==> config.mk <==
export PLATFORM = ihp-sg13g2
export DESIGN_NAME = read_burst_ctrl
export DESIGN_NICKNAME = d
export VERILOG_FILES = /design/src/rtl/read_burst_pkg.sv /design/src/rtl/gear_sync_det.sv /design/src/rtl/read_burst_ctrl.sv
export SDC_FILE = /design/constraint.sdc
export NUM_CORES = 1
export LEC_CHECK = 0
export BUFFER_PORTS_ARGS = -buffer_cell sg13g2_buf_2
export CAP_MARGIN = 20
export CORE_ASPECT_RATIO = 1.2
export CORE_UTILIZATION = 35
export CTS_BUF_LIST = sg13g2_buf_16
export DETAILED_ROUTE_END_ITERATION = 8
export HOLD_SLACK_MARGIN = 0.12
export PLACE_DENSITY = 0.59
export SETUP_SLACK_MARGIN = 0.15
export SLEW_MARGIN = 20
export SYNTH_ARGS = -nofsm -noshare
export SYNTH_HDL_FRONTEND = slang
export SYNTH_SLANG_ARGS = --single-unit
==> constraint.sdc <==
create_clock -name i_clk100m -period 4.3 [get_ports i_clk100m]
set_clock_uncertainty 0.1 [all_clocks]
set_input_delay 0.86 -clock i_clk100m [delete_from_list [all_inputs] [get_ports i_clk100m]]
set_output_delay 0.86 -clock i_clk100m [all_outputs]
set_load 0.005 [all_outputs]
==> src/rtl/read_burst_pkg.sv <==
// Shared definitions for the FIFO read-burst controller: FSM encoding,
// gear codes and the gear -> {burst length, channel} table.
package read_burst_pkg;

    localparam logic [2:0] ST_IDLE  = 3'd0;
    localparam logic [2:0] ST_SYNC  = 3'd1;
    localparam logic [2:0] ST_ARM   = 3'd2;
    localparam logic [2:0] ST_BURST = 3'd3;
    localparam logic [2:0] ST_DONE  = 3'd4;

    localparam logic [7:0] GEAR_52 = 8'h52;
    localparam logic [7:0] GEAR_51 = 8'h51;
    localparam logic [7:0] GEAR_4F = 8'h4F;
    localparam logic [7:0] GEAR_4E = 8'h4E;
    localparam logic [7:0] GEAR_4D = 8'h4D;
    localparam logic [7:0] GEAR_4C = 8'h4C;
    localparam logic [7:0] GEAR_4B = 8'h4B;
    localparam logic [7:0] GEAR_4A = 8'h4A;
    localparam logic [7:0] GEAR_49 = 8'h49;
    localparam logic [7:0] GEAR_48 = 8'h48;
    localparam logic [7:0] GEAR_47 = 8'h47;
    localparam logic [7:0] GEAR_46 = 8'h46;
    localparam logic [7:0] GEAR_45 = 8'h45;
    localparam logic [7:0] GEAR_44 = 8'h44;
    localparam logic [7:0] GEAR_43 = 8'h43;
    localparam logic [7:0] GEAR_42 = 8'h42;
    localparam logic [7:0] GEAR_41 = 8'h41;

    localparam int LEN_W = 16;

    typedef struct packed {
        logic [LEN_W-1:0] len;
        logic             ch;
    } gear_cfg_t;

    // Unknown codes return len 0, which the controller treats as "do not start".
    function automatic gear_cfg_t gear_lookup(input logic [7:0] code);
        gear_cfg_t cfg;
        cfg.len = '0;
        cfg.ch  = 1'b0;
        case (code)
            GEAR_52:                         cfg.len = 16'd48;
            GEAR_51:                         cfg.len = 16'd20;
            GEAR_4F, GEAR_4E:                cfg.len = 16'd40;
            GEAR_4D, GEAR_4C:                cfg.len = 16'd80;
            GEAR_4B, GEAR_4A:                cfg.len = 16'd160;
            GEAR_49:                         cfg.len = 16'd320;
            GEAR_48, GEAR_47, GEAR_46,
            GEAR_45, GEAR_44:                cfg.len = 16'd160;
            GEAR_43: begin
                cfg.len = 16'd320;
                cfg.ch  = 1'b1;
            end
            GEAR_42: begin
                cfg.len = 16'd480;
                cfg.ch  = 1'b1;
            end
            GEAR_41:                         cfg.len = 16'd480;
            default:                         cfg.len = '0;
        endcase
        return cfg;
    endfunction

endpackage

==> src/rtl/gear_sync_det.sv <==
// Two-flop synchroniser for the asynchronous gear code, change detect,
// and the one-cycle active-low reset pulse sent to the downstream P2S.
module gear_sync_det #(
    parameter int GEAR_W = 8
) (
    input  logic              clk_i,
    input  logic              rst_i,
    input  logic [GEAR_W-1:0] gear_i,
    output logic [GEAR_W-1:0] g2_o,
    output logic              gear_chg_o,
    output logic              p2s_rstn_o
);

    logic [GEAR_W-1:0] g1_q;
    logic [GEAR_W-1:0] g2_q;
    logic              rstn_q;

    always_ff @(posedge clk_i) begin
        if (rst_i) begin
            g1_q   <= '0;
            g2_q   <= '0;
            rstn_q <= 1'b1;
        end else begin
            g1_q   <= gear_i;
            g2_q   <= g1_q;
            rstn_q <= (g1_q == g2_q);
        end
    end

    assign g2_o       = g2_q;
    assign gear_chg_o = (g1_q != g2_q);
    assign p2s_rstn_o = rstn_q | rst_i;

endmodule

==> src/rtl/read_burst_ctrl.sv <==
// Issues exactly r_len FIFO reads on the channel selected by the gear code,
// aborting on a gear change and giving up after too many empty cycles.
module read_burst_ctrl
    import read_burst_pkg::*;
#(
    parameter int NUM_CH    = 2,
    parameter int GEAR_W    = 8,
    parameter int CNT_W     = 16,
    parameter int STALL_MAX = 64
) (
    input  logic              i_clk100m,
    input  logic              i_rst,
    input  logic [GEAR_W-1:0] i_down_gear,
    input  logic [NUM_CH-1:0] i_rd_flag,
    input  logic [NUM_CH-1:0] i_fifo_empty,
    output logic [NUM_CH-1:0] o_rd_en,
    output logic              o_p2s_rstn,
    output logic              o_busy,
    output logic              o_done,
    output logic              o_abort,
    output logic              o_underrun
);

    localparam int CH_W    = (NUM_CH > 1) ? $clog2(NUM_CH) : 1;
    localparam int STALL_W = $clog2(STALL_MAX + 1);

    logic [GEAR_W-1:0]  g2;
    logic               gear_chg;
    logic [31:0]        gear_ext;
    gear_cfg_t          cfg;
    logic               gear_valid;

    logic [2:0]         state_q, state_d;
    logic [CNT_W-1:0]   len_q, len_d;
    logic [CH_W-1:0]    ch_q, ch_d;
    logic [CNT_W-1:0]   count_q, count_d;
    logic [STALL_W-1:0] stall_q, stall_d;
    logic               abort_q, abort_d;
    logic               underrun_q, underrun_d;

    logic               rd_fire;
    logic [CNT_W-1:0]   count_inc;
    logic [STALL_W-1:0] stall_inc;

    gear_sync_det #(
        .GEAR_W (GEAR_W)
    ) u_gear_sync (
        .clk_i      (i_clk100m),
        .rst_i      (i_rst),
        .gear_i     (i_down_gear),
        .g2_o       (g2),
        .gear_chg_o (gear_chg),
        .p2s_rstn_o (o_p2s_rstn)
    );

    // Codes wider than 8 bits are only valid when the upper bits are zero.
    assign gear_ext   = 32'(g2);
    assign cfg        = gear_lookup(gear_ext[7:0]);
    assign gear_valid = (g2 != '0) && (gear_ext[31:8] == 24'd0) && (cfg.len != '0);

    // The read strobe is combinational so an empty FIFO, a gear change or
    // reset suppresses it in the very cycle it is seen.
    assign rd_fire   = (state_q == ST_BURST) && !gear_chg && !i_rst && !i_fifo_empty[ch_q];
    assign count_inc = count_q + CNT_W'(1);
    assign stall_inc = stall_q + STALL_W'(1);

    generate
        for (genvar gi = 0; gi < NUM_CH; gi++) begin : g_rd_en
            assign o_rd_en[gi] = rd_fire && (ch_q == CH_W'(gi));
        end
    endgenerate

    always_comb begin
        state_d    = state_q;
        len_d      = len_q;
        ch_d       = ch_q;
        count_d    = count_q;
        stall_d    = stall_q;
        abort_d    = 1'b0;
        underrun_d = 1'b0;
        case (state_q)
            ST_IDLE: begin
                if (gear_valid) begin
                    state_d = ST_SYNC;
                end
            end
            ST_SYNC: begin
                if (!gear_chg && gear_valid) begin
                    len_d   = CNT_W'(cfg.len);
                    ch_d    = CH_W'(cfg.ch);
                    state_d = ST_ARM;
                end else begin
                    state_d = ST_IDLE;
                end
            end
            ST_ARM: begin
                if (gear_chg) begin
                    abort_d = 1'b1;
                    state_d = ST_IDLE;
                end else if (i_rd_flag[ch_q]) begin
                    count_d = '0;
                    stall_d = '0;
                    state_d = ST_BURST;
                end
            end
            ST_BURST: begin
                if (gear_chg) begin
                    abort_d = 1'b1;
                    state_d = ST_IDLE;
                end else if (rd_fire) begin
                    count_d = count_inc;
                    stall_d = '0;
                    if (count_inc == len_q) begin
                        state_d = ST_DONE;
                    end
                end else begin
                    stall_d = stall_inc;
                    if (stall_inc == STALL_W'(STALL_MAX)) begin
                        underrun_d = 1'b1;
                        state_d    = ST_IDLE;
                    end
                end
            end
            ST_DONE: begin
                state_d = ST_IDLE;
            end
            default: begin
                state_d = ST_IDLE;
            end
        endcase
    end

    always_ff @(posedge i_clk100m) begin
        if (i_rst) begin
            state_q    <= ST_IDLE;
            len_q      <= '0;
            ch_q       <= '0;
            count_q    <= '0;
            stall_q    <= '0;
            abort_q    <= 1'b0;
            underrun_q <= 1'b0;
        end else begin
            state_q    <= state_d;
            len_q      <= len_d;
            ch_q       <= ch_d;
            count_q    <= count_d;
            stall_q    <= stall_d;
            abort_q    <= abort_d;
            underrun_q <= underrun_d;
        end
    end

    assign o_busy     = !i_rst && ((state_q == ST_ARM) || (state_q == ST_BURST));
    assign o_done     = !i_rst && (state_q == ST_DONE);
    assign o_abort    = !i_rst && abort_q;
    assign o_underrun = !i_rst && underrun_q;

endmodule
# ---- Word level (Yosys, flattened, before mapping)
# Index checks and enable logic that the tools add are counted.
# Widths: inputs -> output; s select.
dict set report op_classes {
  addsub 2
  mul 0
  div 0
  n_lt_le_gt_ge 1
  eq_ne 33
  shifts 0
  muxes 27
  bitwise 4
  reduce_logical 32
}
# cell count
set ops {}
lappend ops {{$eq 8x7->1 const B} 17}
lappend ops {{$mux 16} 4}
lappend ops {{$pmux 9 s7} 1}
lappend ops {{$pmux 16 s2} 1}
lappend ops {{$mux 7} 4}
lappend ops {{$mux 3} 7}
lappend ops {{$add 16x1->16 const B} 1}
lappend ops {{$eq 16x16->1} 1}
lappend ops {{$reduce_bool 16->1} 1}
lappend ops {{$pmux 7 s2} 1}
lappend ops {{$reduce_or 2->1} 7}
lappend ops {{$pmux 3 s4} 1}
lappend ops {{$logic_and 1x1->1} 11}
lappend ops {{$ne 2x2->1 const B} 5}
lappend ops {{$eq 8x8->1} 1}
lappend ops {{$ne 4x3->1 const B} 2}
lappend ops {{$ne 8x8->1} 1}
lappend ops {{$reduce_and 4->1} 2}
lappend ops {{$reduce_bool 8->1} 1}
lappend ops {{$add 7x1->7 const B} 1}
lappend ops {{$eq 7x7->1 const B} 1}
lappend ops {{$mux 1} 7}
lappend ops {{$reduce_or 7->1} 1}
lappend ops {{$eq 3x2->1 const B} 2}
lappend ops {{other kinds (14)} 18}
dict set report totals {
  regBits 62
  latch_bits 0
  ram_bits 0
  rom_bits 0
  in_bits 14
  output_inout_bits 7
  word_cells 109
  mem_count 0
}

# ---- Logic depth before layout (Yosys ltp)
# Gate-level depths: netlist of the first run.
dict set report logic_depth {
  ltp_word 8
  mapped_depth 10
  mapped_depth_nobuf 7
}

# ---- Hierarchy
# A second synthesis of the first run with hierarchy kept.
dict set report unflattened {
  cells_unflattened 354
  area_unflattened_um2 5501.1
}
# module instances cells_per_inst area_each_um2 seq_area_each_um2
set modules_own_cells {}
lappend modules_own_cells {read_burst_ctrl 1 305 4332.6 1763.6}
lappend modules_own_cells {gear_sync_det 1 49 1168.5 832.8}

# ---- Worst setup path before layout of the first run
# Ideal clock, no wire load.
dict set report synth_timing {
  path_kind {input-to-output}
  start {input i_rst}
  end {output o_rd_en[0]}
  t_arrival_ns 1.202
  required_time_ns 3.340
  setup_slack_ns 2.138
  cell_stages 3
  n_path_buf 0
  path_cell_list {nor2_1 -> nand3_1 -> nor3_1}
}
dict set report synth_via {
  elab_chain_len 4
}
# item line
set synth_lines {}
lappend synth_lines {{start, declared} read_burst_ctrl.sv:12} ;# input logic i_rst,
lappend synth_lines {{$logic_not 1->1} read_burst_ctrl.sv:63} ;# assign rd_fire = (state_q == ST_BURST) && !gear_chg && !i_rst && !i_fifo_empty[ch_q];
lappend synth_lines {{$logic_and 1x1->1 (2 in a row)} read_burst_ctrl.sv:63}
lappend synth_lines {{$logic_and 1x1->1} read_burst_ctrl.sv:69} ;# assign o_rd_en[gi] = rd_fire && (ch_q == CH_W'(gi));
lappend synth_lines {{end, declared} read_burst_ctrl.sv:16} ;# output logic [NUM_CH-1:0] o_rd_en,
# No other way between the ends.

# ---- Final worst setup path of the first run
dict set report layout_timing {
  start {input i_rst}
  end {output o_rd_en[1]}
}
# Same word-level chain as after synthesis.

==> impl_metrics.ini, run 1 <==
[critical_path]
path_class = input pin to output port
startpoint_type = input pin
end_kind = output port
path_cells = buf_2 -> nor2_1 -> nand3_1 -> nor3_1 -> buf_2
required_ns = 3.34
slowest_delay_ns = 0.16
slowest_stage = nand3_1
rr_worst_depth = 9
cp.depth = 5
arrival_ns = 1.46
cp_common_cell = buf_2
path_buf_inv = 2
path_delay_family = simple AND/OR/NAND/NOR gates
path_max_fanout = 7

[pwr]
power_density_nw_per_um2 = 186
leakage_nw = 596
peakVddDrop_v = 0.00332

[sta]
final.setup.tns_ns = 0
finalMaxSlewViolations = 0
rsz0062_at_grt = false
period_share = 0.562
hold_viol = 0
hold-worst-slack_ns = 0.181
slew_headroom = 0.797
period_minus_slack_ns = 2.42
tightestPinTransition_ns = 0.509
setup_viol = 0
drv_fanout = 0
fmax_ghz = 0.414

[layout]
area_delta_synth_final_pct = 16.6
layout.nets = 444
nFillCells = 957
drive_gt1_frac = 0.0812
final_cell_mix = dfrbpq_1, tiehi, nor2_1, a21oi_1, o21ai_1
antennaDiodeCount = 0
final_util = 0.416

[drt]
vias = 2472
drc = 0
antenna_left = 0
first_iter_violations = 132
dr_wl_metal4_um = 107
dr.pass1.iters = 4
metal2_length_mm = 5.44
wl_per_cell_um = 20.8
vias_per_cell = 5.74
wl_metal3_mm = 3.40
totalWireLength_mm = 8.95

[global_routing]
grt_usage = 0.0490
grt_pass1_vias = 2453
grt_overflow_total = 0
antenna_found_initial = 0
grt_pass1_wl_mm = 15.0
grt_max_degree = 9

[placement]
io_buffer_count = 20
post-dp-hpwl_mm = 6.91
gp_congestion = 0.467

[cts]
clock_latency_ns = 0.16
root_buffer = buf_16
postCtsHoldBufs = 0
cts.clk_slew.worst_paths_ns = 0.02
cts_tree = built
clock_sinks = 53
clk_path_buf_depth = 2
numCtsBuffers = 9
cts_htree_levels = 3
ctsResizeCount = 0
cts_setup_buffers = 0

[synth]
synthMuxAreaShare = 0.0134
synth_area_um2 = 5540
synth_xor_area_frac = 0.0576
yosys_warnings = 1
syn_avg_cell_area_um2 = 16.0
synth_cell_types = 32
yosysSeqAreaShare = 0.469
synth_compound_area_frac = 0.103
synth_comb_area_leader = simple AND/OR/NAND/NOR gates
synthSimpleGateAreaFrac = 0.310
syn_inst = 346
synth_seq_cells = 53

[die]
die_area_um2 = 25900
rows = 36
die_h_um = 173
io_pins = 21
core_um2 = 15500
tap_cells = 0
die_x_um = 150
start_util = 0.356

[job]
drv_cap = 0

[status]
status = finished, final reports clean

[hold_path]
hold_class = register to register
min_path_cells = 1
-- metal layers --
layer,GRT usage,vias up,share of wire
Metal1,-,1372,-
Metal2,0.133,1074,0.61
Metal3,0.0688,26,0.38
Metal4,0,0,0.012
Metal5,0,-,0
-- synthesized netlist by cell type --
cell / instances / area (um^2)
or3_1: 8 / 102
nor4_1: 8 / 87.1
inv_1: 10 / 54.4
or2_1: 2 / 18.1
o21ai_1: 24 / 218
nor3_1: 9 / 81.6
a22oi_1: 4 / 43.4
xnor2_1: 11 / 160
nor4_2: 3 / 65.3
nand2b_1: 13 / 118
buf_8: 4 / 94.3
and4_1: 5 / 72.6
nand2_1: 16 / 116
xor2_1: 11 / 160
mux2_1: 3 / 54.4
nand4_1: 14 / 152
nand3b_1: 9 / 114
a221oi_1: 2 / 29.0
nand2_2: 1 / 10.9
tiehi: 1 / 7.26
a21oi_1: 28 / 254
and3_1: 3 / 38.1
mux2_2: 1 / 20.0
a21o_1: 2 / 25.4
or2_2: 1 / 10.9
nand3_1: 17 / 154
dfrbpq_1: 53 / 2600
buf_2: 3 / 27.2
and2_1: 18 / 163
buf_1: 11 / 79.8
nor2_1: 28 / 203
nor2b_1: 23 / 209
-- metrics by stage --
step / total power, W / instances / worst slack, ns / instance area [um^2]
finish: 0.00120 / 431 / 1.88 / 6460
global route: 0.00124 / 431 / 1.80 / 6460
CTS: 0.00121 / 431 / 1.89 / 6460
detailed placement: 0.000752 / 419 / 1.90 / 6030
global placement: 0.000752 / 419 / 1.93 / 6030
floorplan: 0.000739 / 398 / 2.14 / 5920
-- registers in the layout, indices dropped and copies added (netlist names) --
signal / flops
ch_q: 1
abort_q: 1
len_q: 7
underrun_q: 1
state_q: 3
count_q: 16
u_gear_sync.g2_o: 8
u_gear_sync.rstn_q: 1
stall_q: 7
u_gear_sync.g1_q: 8
-- power by group --
group          switching (W)   total, W  internal, W
Sequential        0.00000701   0.000689     0.000682
Clock               0.000145   0.000452     0.000306
Combinational      0.0000370  0.0000593    0.0000222
-- logic make-up (layout without fill, tap and decap cells) --
| logic type | count (synthesis) | count (layout) |
|---|---|---|
| AND/OR/NAND/NOR | 178 | 178 |
| AO/OA/AOI/OAI | 60 | 60 |
| flip-flops | 53 | 53 |
| buffers and inverters | 28 | 61 |
| XOR/XNOR | 22 | 22 |
| multiplexers | 4 | 4 |
| other | 1 | 53 |
-- final timing paths --
path / startpoint / slack (ns) / endpoint
max: i_rst / 1.88 / o_rd_en[1]
min: u_gear_sync.g1_q[3]$_SDFF_PP0_ / 0.18 / u_gear_sync.g2_o[3]$_SDFF_PP0_
max reg2reg: u_gear_sync.g2_o[3]$_SDFF_PP0_ / 2.28 / len_q[8]$_SDFFE_PP0P_
min reg2reg: u_gear_sync.g1_q[3]$_SDFF_PP0_ / 0.18 / u_gear_sync.g2_o[3]$_SDFF_PP0_
-- final cells by class --
cell class,count,area [um^2],share of cell area
sequential,53,2600,0.402
tie,53,385,0.0596
timing repair buffer,39,319,0.0494
clock buffer,9,408,0.0632
inverter,10,54.4,0.00843
clock inverter,3,16.3,0.00253
multi-input combinational,264,2680,0.415
-- worst reg2reg max path, stage delays in order (launching register included) --
cell and delay, ns:
dfrbpq_1 0.23, xor2_1 0.13, nor4_2 0.23, and2_1 0.16
buf_1 0.18, nand2_2 0.10, nor4_2 0.31, buf_1 0.20
mux2_2 0.20, nor2b_1 0.07
Power figures use the tool's default switching activity.
==> run 2: changes to the inputs <==
- clock period: 4.3 -> 2.3 ns (I/O delays scaled with it)
==> run 2 against run 1 <==
  * Clock-buffer cell count did not move
  * Routed wire length down 2.4%
  * Register-to-register slack worse by 1.8 ns
  * Sequential share of layout area decreased by 0.090 points
  * First-iteration DRC count fell by 17%
  * Highest routed layer unchanged
  * Via count increased by 1.2%
  * Sequential power rose by 87%
  * Cell count is 0.46% higher
==> impl_metrics.ini, run 2 (synthesized netlist as in run 1, its figures left out) <==
[sta]
finalMaxSlewViolations = 0
rsz0062_at_grt = false
period_share = 0.838
hold-worst-slack_ns = 0.178
period_minus_slack_ns = 1.93
slew_headroom = 0.853
fmax_ghz = 0.519
setup_viol = 0
setup_ws_ns = 0.373
hold_viol = 0
drv_fanout = 0
final.setup.tns_ns = 0
tightestPinTransition_ns = 0.369

[hold_path]
hold_class = register to register

[cts]
cts_tree = built
clock_latency_ns = 0.16
root_buffer = buf_16
numCtsBuffers = 9
ctsResizeCount = 0
clk_path_buf_depth = 2
postCtsHoldBufs = 0
cts.clk_slew.worst_paths_ns = 0.02
cts_htree_levels = 3
clock_sinks = 53
cts_setup_buffers = 0

[placement]
post-dp-hpwl_mm = 6.78
place_area_um2 = 6050
dp_worst_setup_slack_ns = 0.431
io_buffer_count = 20
gp_congestion = 0.462

[global_routing]
antenna_found_initial = 0
grt_max_degree = 9
grt_pass1_wl_mm = 14.8
grt_usage = 0.0487
grt_overflow_total = 0
grt_pass1_vias = 2454

[layout]
final_area_um2 = 6470
nFillCells = 978
final_cell_mix = dfrbpq_1, tiehi, nor2_1, a21oi_1, o21ai_1
antennaDiodeCount = 0
top_register = count_q
register_area_um2 = 2600
drive_gt1_frac = 0.0808
final_util = 0.416
layout.nets = 446
multi_input_area_um2 = 2680
area_delta_synth_final_pct = 16.9
largest_register_ffs = 16

[drt]
dr.pass1.iters = 4
vias_per_cell = 5.78
totalWireLength_mm = 8.74
wl_per_cell_um = 20.2
drc = 0
antenna_left = 0
first_iter_violations = 109
vias = 2501

[critical_path]
slowest_delay_ns = 0.26
path_delay_family = simple AND/OR/NAND/NOR gates
required_ns = 1.74
path_max_fanout = 7
startpoint_type = register
path_cells = xor2_1 -> nor4_2 -> and2_1 -> nand3_1 -> nor3_1 -> buf_2
slowest_stage = dfrbpq_1
arrival_ns = 1.37
path_buf_inv = 1
path_class = register to output port
end_kind = output port

[pwr]
peakVddDrop_v = 0.00593
power_density_nw_per_um2 = 346
leakage_nw = 590

[die]
start_util = 0.356
core_um2 = 15500
die_h_um = 173
die_area_um2 = 25900
tap_cells = 0
io_pins = 21
rows = 36
die_x_um = 150

[job]
drv_cap = 0

[status]
status = finished, final reports clean
[run 2: cell count changes in the layout (fill, tap and decap cells not counted), sizes merged]
| cell | change |
|---|---|
| buf | +2 |
[run 2: per-stage QoR]
stage	power, W	std cells
2_1_floorplan	0.00138	398
5_1_grt	0.00231	433
4_1_cts	0.00226	433
3_3_place_gp	0.00140	421
3_5_place_dp	0.00141	421
6_report	0.00224	433
[run 2: metal layers]
metal / global-route usage / wire, um / share of wire / up-vias
Metal2: 0.128 / 5080 / 0.58 / 1088
Metal5: 0 / 0 / 0 / -
Metal4: 0 / 241 / 0.028 / 0
Metal1: - / - / - / 1375
Metal3: 0.0720 / 3410 / 0.39 / 38
[run 2: worst reg2reg max path, stage by stage (launching register included)]
cell	delay (ns)
dfrbpq_1	0.26
xor2_1	0.12
nor4_2	0.23
and2_1	0.21
nand2_2	0.08
nor4_2	0.28
buf_1	0.22
nand2b_1	0.10
a21oi_1	0.06
[run 2: worst paths after layout]
| kind | endpoint | cells after the start | slack (ns) | from |
|---|---|---|---|---|
| max | o_rd_en[0] | 6 | 0.37 | u_gear_sync.g2_o[3]$_SDFF_PP0_ |
| min | u_gear_sync.g2_o[4]$_SDFF_PP0_ | 1 | 0.18 | u_gear_sync.g1_q[4]$_SDFF_PP0_ |
| max reg2reg | len_q[6]$_SDFFE_PP0P_ | 8 | 0.51 | u_gear_sync.g2_o[3]$_SDFF_PP0_ |
| min reg2reg | u_gear_sync.g2_o[4]$_SDFF_PP0_ | 1 | 0.18 | u_gear_sync.g1_q[4]$_SDFF_PP0_ |
[run 2: cell type report]
| class | instances | area share |
|---|---|---|
| tie | 53 | 0.0594 |
| sequential | 53 | 0.401 |
| clock buffer | 9 | 0.0631 |
| inverter | 10 | 0.00841 |
| clock inverter | 3 | 0.00252 |
| timing repair buffer | 41 | 0.0516 |
| multi-input combinational | 264 | 0.414 |
[run 2: where the power goes]
part           switching (W)  internal (W)
Combinational      0.0000677     0.0000416
Sequential         0.0000129       0.00127
Clock               0.000267      0.000572
==> run 3: changes to the inputs <==
- PLACE_DENSITY: 0.59 -> 0.61
- clock period: 2.3 -> 1.75 ns (I/O delays scaled with it)
==> run 3 against run 2 <==
  * Cell area grew 8.7%
  * Die area is the same
  * Global-route usage grew 0.26 points
  * Largest cell class unchanged
  * Register-to-register slack lost 0.35 ns
  * Sequential power grew 31%
  * Non-clock buffer count grew 49
  * Cell count grew 11%
  * Combinational power grew 49%
==> impl_metrics.ini, run 3 (synthesized netlist as in run 1, its figures left out) <==
[layout]
final_area_um2 = 7040
nFillCells = 956
multi_input_area_um2 = 2760
area_delta_synth_final_pct = 27.1
final_cell_mix = tiehi, buf_1, dfrbpq_1
layout.nets = 495
antennaDiodeCount = 0
largest_register_ffs = 16
drive_gt1_frac = 0.158
register_area_um2 = 2610
top_register = count_q
mostFrequentLayoutCell = tiehi

[drt]
antenna_left = 0
dr.pass1.iters = 4
first_iter_violations = 119
totalWireLength_mm = 9.69
vias_per_cell = 5.57
drc = 0
wl_per_cell_um = 20.1
vias = 2685

[placement]
post-dp-hpwl_mm = 6.99
place_area_um2 = 6160
io_buffer_count = 20
gp_congestion = 0.462

[die]
die_h_um = 173
core_um2 = 15500
io_pins = 21
rows = 36
die_area_um2 = 25900
die_x_um = 150
tap_cells = 0
start_util = 0.356

[global_routing]
grt_pass1_vias = 2641
grt_use_metal4 = 0
use_metal2 = 0.143
grt_overflow_total = 0
antenna_found_initial = 0
grt.busiest_layer = Metal2
grt_usage = 0.0514
grt_max_degree = 9
grt_pass1_wl_mm = 15.6
use_metal3 = 0.0693

[cts]
cts_tree = built
clock_sinks = 53
clock_latency_ns = 0.16
postCtsHoldBufs = 0
numCtsBuffers = 9
root_buffer = buf_16
clk_path_buf_depth = 2
cts_htree_levels = 3
cts.clk_slew.worst_paths_ns = 0.02

[status]
status = finished, final reports clean

[critical_path]
required_ns = 1.30
path_max_fanout = 3
r2r_start = u_gear_sync.g1_q[1]$_SDFF_PP0_
end_kind = output port
path_class = register to output port
startpoint_type = register
arrival_ns = 1.15
crit_path_start = u_gear_sync.g1_q[1]$_SDFF_PP0_

[sta]
period_share = 0.913
finalMaxSlewViolations = 0
slew_headroom = 0.909
tightestPinTransition_ns = 0.228
drv_fanout = 0
final.setup.tns_ns = 0
fmax_ghz = 0.626
setup_viol = 0
hold_viol = 0
rsz0062_at_grt = true
period_minus_slack_ns = 1.60

[hold_path]
hold_path_startpoint = u_gear_sync.g1_q[0]$_SDFF_PP0_
hold_class = register to register

[pwr]
peakVddDrop_v = 0.00489
leakage_nw = 562
power_density_nw_per_um2 = 421
finalPower_w = 0.00297

[job]
drv_cap = 0
[run 3: cell types whose count changed in the layout (fill, tap and decap cells not counted), moves of 2 or more]
cell      delta
a21oi_1      -2
a21oi_2      +2
buf_1       +29
buf_2       +11
buf_4        +6
buf_8        +3
dfrbpq_1    -10
dfrbpq_2    +10
nor3_1       -2
nor3_2       +2
nor4_1       -4
nor4_2       +4
[run 3: cell type report]
cell class                      instances  share of cell area
Clock inverter                          3             0.00232
Timing Repair Buffer                   90               0.114
Inverter                               10             0.00773
Multi-Input combinational cell        264               0.392
Sequential cell                        53               0.371
Tie cell                               53              0.0547
Clock buffer                            9              0.0580
[run 3: where the power goes]
| group | internal, W | switching, W |
|---|---|---|
| registers | 0.00168 | 0.0000161 |
| clock network | 0.000753 | 0.000358 |
| logic | 0.0000654 | 0.0000963 |
| total | 0.00250 | 0.000470 |
[run 3: worst paths after layout]
check | end | slack, ns | cells after the start
worst max-delay path | o_rd_en[0] | 0.15 | 6
worst min-delay path | u_gear_sync.g2_o[0]$_SDFF_PP0_ | 0.18 | 1
worst min register to register | u_gear_sync.g2_o[0]$_SDFF_PP0_ | 0.18 | 1
worst max register to register | underrun_q$_SDFF_PP0_ | 0.16 | 13
[run 3: per-layer routing]
layer | wire length, um | part of all wire
Metal5 | 0 | 0
Metal4 | 267 | 0.028
Metal3 | 3500 | 0.36
Metal2 | 5930 | 0.61
[run 3: timing repair]
action,CTS,global route
pin swaps,7,19
resized for setup,4,37
setup buffers,17,19
endpoints found under the setup margin,8,30
[run 3: critical path, stage by stage, from the launching register on]
cell and delay (ns):
dfrbpq_2 0.19, xor2_1 0.12, nor4_2 0.16, and2_2 0.15, nand3_1 0.13, nor3_1 0.13, buf_2 0.11
[run 3: through the flow]
| step | hold slack [ns] | worst slack (ns) | utilization | instances |
|---|---|---|---|---|
| final | 0.180 | 0.153 | 0.453 | 482 |
| after CTS | 0.183 | 0.131 | 0.433 | 463 |
| after floorplan | 0.165 | 0.197 | - | 398 |
| after detailed placement | 0.176 | 0.0439 | 0.396 | 434 |
| after global routing | 0.194 | 0.0514 | 0.453 | 482 |
| after global placement | 0.173 | 0.0263 | 0.396 | 434 |
